## config.mk

```make
export PLATFORM = ihp-sg13g2
export DESIGN_NAME = riscv_div32
export DESIGN_NICKNAME = d
export VERILOG_FILES = /design/src/rtl/riscv_div32.sv
export SDC_FILE = /design/constraint.sdc
export NUM_CORES = 1
export LEC_CHECK = 0
export CAP_MARGIN = 25
export CELL_PAD_IN_SITES_DETAIL_PLACEMENT = 0
export CELL_PAD_IN_SITES_GLOBAL_PLACEMENT = 1
export CORE_UTILIZATION = 45
export CTS_CLUSTER_DIAMETER = 150
export DETAILED_ROUTE_END_ITERATION = 6
export DONT_BUFFER_PORTS = 1
export PLACE_DENSITY_LB_ADDON = 0.2
export SKIP_CTS_REPAIR_TIMING = 1
export SLEW_MARGIN = 15
export SYNTH_ARGS = -nofsm -noshare
export SYNTH_HDL_FRONTEND = slang
export SYNTH_SLANG_ARGS = --single-unit
export TNS_END_PERCENT = 30
```

## constraint.sdc

```tcl
create_clock -name clk -period 3.2 [get_ports clk]
set_input_delay 0.32 -clock clk [delete_from_list [all_inputs] [get_ports clk]]
set_output_delay 0.32 -clock clk [all_outputs]
set_load 0.02 [all_outputs]
```

## src/rtl/riscv_div32.sv

```systemverilog
// riscv_div32: multi-cycle RISC-V DIV/DIVU/REM/REMU unit using restoring
// division, one quotient bit per clock.
// Optional macro DIV_EARLY_OUT_EN: divide-by-zero and signed overflow skip
// the iterative phase and finish one cycle after acceptance.
//
// Handshake: an operation is accepted on a rising edge where
// in_valid && in_ready. A result is consumed on a rising edge where
// out_valid && out_ready. result is stable while out_valid is high.
// Nothing is accepted on the edge that consumes a result.
module riscv_div32 #(
  parameter int WIDTH = 32
) (
  input  logic             clk,
  input  logic             reset,
  input  logic             in_valid,
  output logic             in_ready,
  input  logic [WIDTH-1:0] srca,
  input  logic [WIDTH-1:0] srcb,
  input  logic [1:0]       divop,
  output logic             out_valid,
  input  logic             out_ready,
  output logic [WIDTH-1:0] result,
  output logic             busy,
  output logic [1:0]       dbg_state
);

  localparam int CW = $clog2(WIDTH);
  localparam logic [CW-1:0]    LAST     = CW'(WIDTH - 1);
  localparam logic [CW-1:0]    ONE_CNT  = CW'(1);
  localparam logic [WIDTH-1:0] ONE      = WIDTH'(1);
  localparam logic [WIDTH-1:0] MOST_NEG = {1'b1, {(WIDTH-1){1'b0}}};

  typedef enum logic [1:0] {
    IDLE = 2'd0,
    CALC = 2'd1,
    DONE = 2'd2
  } state_t;

  state_t state, next_state;

  logic [CW-1:0]    cnt;
  logic [WIDTH-1:0] quot_r;   // dividend magnitude shifting out, quotient shifting in
  logic [WIDTH-1:0] rem_r;    // partial remainder
  logic [WIDTH-1:0] dvsr_r;   // divisor magnitude
  logic [WIDTH-1:0] orig_a;   // original dividend, for div-by-zero and overflow results
  logic             op_rem;
  logic             neg_q;
  logic             neg_r;
  logic             div0;
  logic             ovf;

  // Operand decode, used only on the acceptance edge
  logic             in_signed, in_sa, in_sb, in_div0, in_ovf, early;
  logic [WIDTH-1:0] in_amag, in_bmag;

  assign in_signed = ~divop[0];
  assign in_sa     = in_signed & srca[WIDTH-1];
  assign in_sb     = in_signed & srcb[WIDTH-1];
  assign in_amag   = in_sa ? (~srca + ONE) : srca;
  assign in_bmag   = in_sb ? (~srcb + ONE) : srcb;
  assign in_div0   = (srcb == '0);
  assign in_ovf    = in_signed & (srca == MOST_NEG) & (srcb == '1);

`ifdef DIV_EARLY_OUT_EN
  assign early = in_div0 | in_ovf;
`else
  assign early = 1'b0;
`endif

  // One restoring step: shift in the next dividend bit, trial-subtract
  logic [WIDTH:0] shifted, diff;
  assign shifted = {rem_r, quot_r[WIDTH-1]};
  assign diff    = shifted - {1'b0, dvsr_r};

  // Sign fixes and special-case selection applied on entry to DONE
  logic [WIDTH-1:0] q_fix, r_fix, final_res;
  assign q_fix = neg_q ? (~quot_r + ONE) : quot_r;
  assign r_fix = neg_r ? (~rem_r + ONE) : rem_r;
  assign final_res = op_rem ? (div0 ? orig_a : (ovf ? '0 : r_fix))
                            : (div0 ? '1     : (ovf ? orig_a : q_fix));

  assign dbg_state = state;

  // State register
  always_ff @(posedge clk) begin
    if (reset) state <= IDLE;
    else       state <= next_state;
  end

  // Next-state and handshake outputs
  always_comb begin
    next_state = state;
    in_ready   = 1'b0;
    busy       = 1'b1;
    case (state)
      IDLE: begin
        in_ready = 1'b1;
        busy     = 1'b0;
        if (in_valid) next_state = early ? DONE : CALC;
      end
      CALC: if (cnt == LAST) next_state = DONE;
      DONE: if (out_valid && out_ready) next_state = IDLE;
      default: next_state = IDLE;
    endcase
  end

  // Datapath: capture, iterate, finalize and hold the result
  always_ff @(posedge clk) begin
    if (reset) begin
      cnt       <= '0;
      quot_r    <= '0;
      rem_r     <= '0;
      dvsr_r    <= '0;
      orig_a    <= '0;
      op_rem    <= 1'b0;
      neg_q     <= 1'b0;
      neg_r     <= 1'b0;
      div0      <= 1'b0;
      ovf       <= 1'b0;
      result    <= '0;
      out_valid <= 1'b0;
    end else begin
      case (state)
        IDLE: begin
          cnt <= '0;
          if (in_valid) begin
            quot_r <= in_amag;
            rem_r  <= '0;
            dvsr_r <= in_bmag;
            orig_a <= srca;
            op_rem <= divop[1];
            neg_q  <= in_sa ^ in_sb;
            neg_r  <= in_sa;
            div0   <= in_div0;
            ovf    <= in_ovf;
          end
        end
        CALC: begin
          cnt <= (cnt == LAST) ? '0 : cnt + ONE_CNT;
          if (!diff[WIDTH]) begin
            rem_r  <= diff[WIDTH-1:0];
            quot_r <= {quot_r[WIDTH-2:0], 1'b1};
          end else begin
            rem_r  <= shifted[WIDTH-1:0];
            quot_r <= {quot_r[WIDTH-2:0], 1'b0};
          end
        end
        DONE: begin
          if (!out_valid) begin
            result    <= final_res;
            out_valid <= 1'b1;
          end else if (out_ready) begin
            out_valid <= 1'b0;
          end
        end
        default: out_valid <= 1'b0;
      endcase
    end
  end

endmodule

```

==> run summary, run 1 <==
Run status: finished, violations left
Violated checks: max-fanout violations
Die height: 269 µm
Setup repair after global routing missed its margin: false
TritonCTS Sinks: 173
Maximum clock skew at final layout: 0.0166 ns
Worst-Skew Late Latency: 0.38 ns
Remaining max-slew budget at the tightest pin: 67.9%
Die Outline Area: 0.0723 mm²
GRT Residual Overflow: 0
DR vias: 12100
Crit path depth: 13
Slowest-stage cell, CP: sg13g2_o21ai_1
Row Count: 61
Setup Total Neg Slack: 0 ns
Avg Inst Size Synth: 13.4 µm²
H-Tree Level Count: 5
Synthesis-to-finish area growth: 5.21%
Internal power contribution: 4.81 mW
Source of the critical timing path: dvsr_r[6]$_SDFFE_PP0P_
Critical path's top delay family: simple AND/OR/NAND/NOR gates
CTS root buf: sg13g2_buf_8
Peak clock frequency supported by timing: 0.373 GHz
DRC Markers: 0
Data required time of the critical path: 3.44 ns
Sw Ratio: 20.9%
Most frequent standard cell in the layout excluding fill and tap cells: sg13g2_nand2_1
Clock-pin slew on the worst setup and hold paths: 0.03 ns
Detail Route Metal4 WL: 1.27 mm
Top flip-flop cell by instance count after synthesis: sg13g2_dfrbpq_1
Static leakage power: 1840 nW
Layout fillers: 3327
Slack of the worst reg-to-reg path: 0.52 ns
Number of violations reported at the end of detailed-routing iteration 0: 602
Antenna diodes: 0
Max_cap viols: 0
Portion of total power attributed to combinational logic: 11.3%
Gate Count Post-Synth: 1838
Post-layout minimum cycle time: 2.68 ns
Worst Path Buf+Inv: 2
Initial core utilization: 45.7%
Post-detailed-route via-to-cell ratio: 6.22
Post-synthesis register bit count: 173
Clk network pwr share: 37.2%
Fraction of final layout cells with drive strength greater than 1: 4.26%
Core footprint: 0.0538 mm²
I/O pin total: 107
Metal2 global-route usage: 23.4%
Number of nets in the layout: 2009
Antenna Violating Nets Remaining: 0
First-pass GRT wire length: 84.5 mm
Critical path endpoint category: flop
Router iterations before antenna repair: 5
Detailed-route wire length per cell: 28.2 µm
CTS Buf Count: 49
Number of buffer cells added on primary ports: 0
Pins over their fanout limit: 2
Final hold violation count: 0
Tap cell count: 0
Data arrival, critical path: 2.92 ns
Hold path endpoint: quot_r[27]$_SDFFE_PP0P_
Reg power frac: 51.5%
Global router's overall resource usage: 9.97%
Pin count of the biggest net entering global routing: 120
Worst Min Path Start: reset
Final slew viol count: 0
Switching power of the nets: 1.27 mW
Total Wirelength: 55.0 mm
Metal3 wire len: 25.9 mm
Most frequent cells in the layout: sg13g2_nand2_1, sg13g2_o21ai_1, sg13g2_dfrbpq_1, sg13g2_tiehi, sg13g2_nor2_1
Class of the worst hold path: input pin to flop
Number of buffers on the longest clock path: 3
Critical Path Source Type: flop
Critical Path Fanout Max: 8
Peak supply drop: 5.55 mV
Netlist area before placement: 0.0246 mm²
Final core utilization: 48.1%
Power per cell area: 235 mW/mm²
Kind of critical path: flop to flop
Die Width: 269 µm
Initial antenna violation count: 0
Launching point of the worst reg2reg path: dvsr_r[6]$_SDFFE_PP0P_
Metal4 track demand over resource: 0.125%
Register area share after synthesis: 34.4%
Final cycle utilization of the critical path: 83.7%
Final HPWL DP: 43.3 mm
Via count of the first global-routing pass: 12400
Number of unique standard cell types used by synthesis: 38
Critical-path cell list: xnor2_1 -> and3_1 -> a221oi_1 -> nor4_1 -> nor3_2 -> o21ai_1 -> nand4_1 -> nand3_1 -> xnor2_1 -> buf_2 -> buf_1 -> or4_1 -> nand3_1
Largest stage delay on the critical path: 0.33 ns
Hold Path Stages: 1
Final number of setup-violating endpoints: 0
Crit Reg-Reg Endpoint: rem_r[27]$_SDFFE_PP0P_
Number of cells on the worst reg-to-reg path: 13
Layer carrying the most global-route usage: Metal2
Metal3 track demand over resource in global routing: 17.0%
Global placer's final weighted congestion: 0.486
Clock tree from TritonCTS: built
Post-route Metal2 wirelength: 27.8 mm
Measured slew at the worst slew-check pin: 0.804 ns
Warnings from Yosys: 1
## per-stage QoR
stage | std cells | area [µm²] | total power, mW | setup WS, ns | hold slack (ns)
after floorplan | 2010 | 25900 | 3.77 | 0.934 | 0.286
after global placement | 1886 | 24300 | 3.83 | 0.592 | 0.300
after detailed placement | 1886 | 24300 | 3.84 | 0.481 | 0.303
after CTS | 1948 | 25900 | 6.11 | 0.451 | -0.0121
after global routing | 1950 | 25900 | 6.32 | 0.166 | 0.00124
final | 1950 | 25900 | 6.09 | 0.521 | 0.0271
## area by class of cell
cell class / count / area [µm²] / share of cell area, %
Clock buffer: 49 / 1500 / 5.81
Clock inverter: 13 / 70.8 / 0.273
Inverter: 52 / 288 / 1.11
Multi-Input combinational cell: 1359 / 13300 / 51.4
Sequential cell: 173 / 8480 / 32.7
Tie cell: 173 / 1260 / 4.85
Timing Repair Buffer: 131 / 998 / 3.85
## cell usage after synthesis (6+ instances only)
master             n  area, µm²
sg13g2_buf_1     186       1350
sg13g2_xor2_1     31        450
sg13g2_or4_1      34        494
sg13g2_nor4_1     12        131
sg13g2_a21oi_1   146       1320
sg13g2_o21ai_1   174       1580
sg13g2_a221oi_1   21        305
sg13g2_nor2_1    168       1220
sg13g2_buf_4      16        232
sg13g2_mux2_1      6        109
sg13g2_buf_2      17        154
sg13g2_nand3_1    55        499
sg13g2_or2_2       7       76.2
sg13g2_nand2_1   227       1650
sg13g2_nor2b_1    33        299
sg13g2_nor3_1     70        635
sg13g2_inv_1      51        278
sg13g2_a21o_1     16        203
sg13g2_nand3b_1    6       76.2
sg13g2_xnor2_1   121       1760
sg13g2_buf_8      34        802
sg13g2_nor4_2     10        218
sg13g2_nand2b_1   53        481
sg13g2_nand4_1    25        272
sg13g2_and2_1     33        299
sg13g2_a22oi_1    71        770
sg13g2_or2_1      22        200
sg13g2_dfrbpq_1  173       8480
## metal layers
| metal | up-vias | part of all wire [%] |
|---|---|---|
| Metal2 | 5596 | 50 |
| Metal5 | - | 0.058 |
| Metal1 | 6334 | - |
| Metal4 | 2 | 2.3 |
| Metal3 | 197 | 47 |
## flip-flops by register name, indices dropped and copies added (netlist names), 2 cells and up
| signal | flops |
|---|---|
| dvsr_r | 32 |
| result | 32 |
| dbg_state | 2 |
| orig_a | 32 |
| quot_r | 32 |
| cnt | 5 |
| rem_r | 32 |
## power groups by stage
stage          Clock, mW  Sequential [mW]  Combinational, mW
5_1_grt             2.40             3.15              0.770
3_5_place_dp           0             3.16              0.674
4_1_cts             2.30             3.14              0.678
3_3_place_gp           0             3.16              0.668
6_report            2.26             3.14              0.687
2_1_floorplan          0             3.10              0.673
## logic make-up (layout without fill, tap and decap cells)
family	Yosys count	after routing	synth area share (%)
flops	173	173	34.4
compound gates	428	428	17.0
xor+xnor	152	152	8.97
mux	6	6	0.442
buf+inv	305	245	11.5
simple gates	773	773	27.6
other cells	1	173	0.0295
## how the worst max path moves through the flow
| stage | slack, ns | end |
|---|---|---|
| after floorplan | 0.93 | result[31]$_SDFFE_PP0P_ |
| after global placement | 0.59 | rem_r[12]$_SDFFE_PP0P_ |
| after detailed placement | 0.48 | rem_r[10]$_SDFFE_PP0P_ |
| after CTS | 0.45 | rem_r[27]$_SDFFE_PP0P_ |
| after global routing | 0.17 | rem_r[27]$_SDFFE_PP0P_ |
| final | 0.52 | rem_r[27]$_SDFFE_PP0P_ |
Note: power is estimated with default switching activity, not from simulation.
==> run 2, diff against run 1 <==
==> constraint.sdc (replaced) <==
create_clock -name clk -period 2.5 [get_ports clk]
set_input_delay 0.25 -clock clk [delete_from_list [all_inputs] [get_ports clk]]
set_output_delay 0.25 -clock clk [all_outputs]
set_load 0.02 [all_outputs]
==> run 2 against run 1 <==
- the flow finishes with violations (negative hold slack, max-fanout violations)
- critical path depth down 2
- register-to-register slack worse by 0.38 ns
- largest power group unchanged
- power up 29%
- highest routed layer unchanged
- die area unchanged
- cell count is 3.2% higher
- clock power rose by 29%
- core utilization grew 1.5 points
==> run summary, run 2 (same netlist as run 1, synthesis figures left out) <==
Detailed-route wire length per cell: 28.0 µm (-0.74%)
Peak supply drop: 8.63 mV (+56%)
CTS root buf: sg13g2_buf_8
Pin count of the biggest net entering global routing: 120 (unchanged)
Die Width: 269 µm (unchanged)
Most frequent standard cell in the layout excluding fill and tap cells: sg13g2_nand2_1
Number of buffers on the longest clock path: 3 (unchanged)
GRT Residual Overflow: 0 (unchanged)
Fraction of final layout cells with drive strength greater than 1: 4.54% (+0.28 points)
Global router's overall resource usage: 10.0% (+0.030 points)
Router iterations before antenna repair: 4 (-1)
Total Wirelength: 56.3 mm (+2.4%)
Power per cell area: 295 mW/mm² (+25%)
Worst Path Buf+Inv: 0 (-2)
Tap cell count: 0 (unchanged)
Smallest hold slack: -0.0377 ns (-0.0649 ns)
Critical Path Source Type: flop
Critical path endpoint category: flop
Worst-Skew Late Latency: 0.38 ns (about the same)
Remaining max-slew budget at the tightest pin: 76.8% (+8.8 points)
Final hold violation count: 101 (+101)
Minimum setup slack after placement: 0.127 ns (-0.354 ns)
Class of the worst hold path: input pin to flop
Measured slew at the worst slew-check pin: 0.583 ns (-0.222 ns)
Final slew viol count: 0 (unchanged)
Peak clock frequency supported by timing: 0.424 GHz (+13%)
Static leakage power: 1800 nW (-1.9%)
Violated checks: negative hold slack, max-fanout violations
H-Tree Level Count: 5 (unchanged)
DR vias: 12300 (+1.5%)
Synthesis-to-finish area growth: 8.39%
Row Count: 61 (unchanged)
Max_cap viols: 0 (unchanged)
Critical path's top delay family: simple AND/OR/NAND/NOR gates
First-pass GRT wire length: 84.9 mm (+0.43%)
Kind of critical path: flop to flop
Final HPWL DP: 43.8 mm (+1.0%)
Clock tree from TritonCTS: built
Initial core utilization: 45.7% (unchanged)
Worst setup margin: 0.140 ns (-0.381 ns)
Detail Route Metal4 WL: 1.41 mm (+11%)
Internal power contribution: 6.20 mW (+29%)
Critical Path Fanout Max: 8 (unchanged)
Slowest-stage cell, CP: sg13g2_or4_1
Post-route Metal2 wirelength: 28.5 mm (+2.7%)
Die height: 269 µm (unchanged)
Clk network pwr share: 37.1% (about the same)
Maximum clock skew at final layout: 0.0121 ns (-0.00451 ns)
Post-layout minimum cycle time: 2.36 ns (-0.319 ns)
Largest stage delay on the critical path: 0.29 ns (-0.04 ns)
Switching power of the nets: 1.66 mW (+30%)
Number of nets in the layout: 2065 (+2.8%)
Data arrival, critical path: 2.61 ns (-0.31 ns)
Portion of total power attributed to combinational logic: 11.8% (+0.5 points)
Global placer's final weighted congestion: 0.496 (+2.1%)
DRC Markers: 0 (unchanged)
Run status: finished, violations left
Total power draw: 7.86 mW (+29%)
Core footprint: 0.0538 mm² (unchanged)
Sw Ratio: 21.1% (+0.19 points)
Most frequent cells in the layout: sg13g2_nand2_1, sg13g2_o21ai_1, sg13g2_dfrbpq_1, sg13g2_tiehi, sg13g2_nor2_1
Final cycle utilization of the critical path: 94.4% (+11 points)
TritonCTS Sinks: 173 (unchanged)
Data required time of the critical path: 2.75 ns (-0.69 ns)
Number of violations reported at the end of detailed-routing iteration 0: 610 (+1.3%)
CTS Buf Count: 49 (unchanged)
Number of buffer cells added on primary ports: 0 (unchanged)
Final number of setup-violating endpoints: 0 (unchanged)
Via count of the first global-routing pass: 12300 (-0.44%)
Metal3 wire len: 26.4 mm (+1.8%)
Initial antenna violation count: 0 (unchanged)
Die Outline Area: 0.0723 mm² (unchanged)
Critical-path cell list: or4_1 -> nor4_2 -> nand3b_1 -> or4_2 -> or3_2 -> or3_2 -> nor4_2 -> nand2b_1 -> xnor2_1 -> o21ai_1 -> o21ai_1
Reg power frac: 51.1% (-0.4 points)
Antenna Violating Nets Remaining: 0 (unchanged)
I/O pin total: 107 (unchanged)
Clock-pin slew on the worst setup and hold paths: 0.03 ns (about the same)
Pins over their fanout limit: 1 (-1)
Post-detailed-route via-to-cell ratio: 6.12 (-1.7%)
-- run 2: metal layers --
metal	track usage (%)	part of all wire [%]	up-vias
Metal5	0	0.0053	-
Metal4	0.309	2.5	2
Metal3	16.9	47	222
Metal2	23.5	51	5644
Metal1	-	-	6440
-- run 2: through the flow --
| step | setup TNS [ns] | instances | hold slack (ns) | util, % | instance area (µm²) |
|---|---|---|---|---|---|
| finish | 0 | 2012 | -0.0377 | 49.6 | 26700 |
| global route | -0.0508 | 2006 | 0.00623 | 49.5 | 26600 |
| CTS | 0 | 1968 | -0.0639 | 48.4 | 26000 |
| detailed placement | 0 | 1906 | 0.308 | 45.5 | 24500 |
| global placement | 0 | 1906 | 0.301 | 45.5 | 24500 |
| floorplan | 0 | 2010 | 0.286 | - | 25900 |
-- run 2: power by group through the flow --
stage | registers (mW) | logic [mW] | clock network [mW]
3_3_place_gp | 4.05 | 0.867 | 0
5_1_grt | 4.03 | 1.03 | 3.08
6_report | 4.02 | 0.928 | 2.92
2_1_floorplan | 3.97 | 0.862 | 0
4_1_cts | 4.02 | 0.878 | 2.95
3_5_place_dp | 4.05 | 0.873 | 0
-- run 2: final cells by class --
class / count / area (µm²)
multi-input cells: 1359 / 13300
flip-flops and latches: 173 / 8480
clock inverters: 13 / 70.8
clock buffers: 49 / 1500
repair buffers: 187 / 1750
tie cells: 173 / 1260
inverters: 52 / 288
fillers: 3280 / 27100
diodes: 6 / 32.7
-- run 2: path summary, 6_finish.rpt --
kind,depth (start not counted),slack [ns],from,end
worst min-delay path,1,-0.04,reset,orig_a[29]$_SDFFE_PP0P_
worst max register to register,11,0.14,quot_r[0]$_SDFFE_PP0P_,result[30]$_SDFFE_PP0P_
worst max-delay path,11,0.14,quot_r[0]$_SDFFE_PP0P_,result[30]$_SDFFE_PP0P_
worst min register to register,2,0.31,orig_a[6]$_SDFFE_PP0P_,orig_a[6]$_SDFFE_PP0P_
-- run 2: worst reg2reg max path, stage delays in order, from the launching register on --
cell and delay [ns]:
sg13g2_dfrbpq_1 0.22, sg13g2_or4_1 0.29, sg13g2_nor4_2 0.18, sg13g2_nand3b_1 0.21
sg13g2_or4_2 0.29, sg13g2_or3_2 0.26, sg13g2_or3_2 0.22, sg13g2_nor4_2 0.18
sg13g2_nand2b_1 0.13, sg13g2_xnor2_1 0.09, sg13g2_o21ai_1 0.07, sg13g2_o21ai_1 0.09
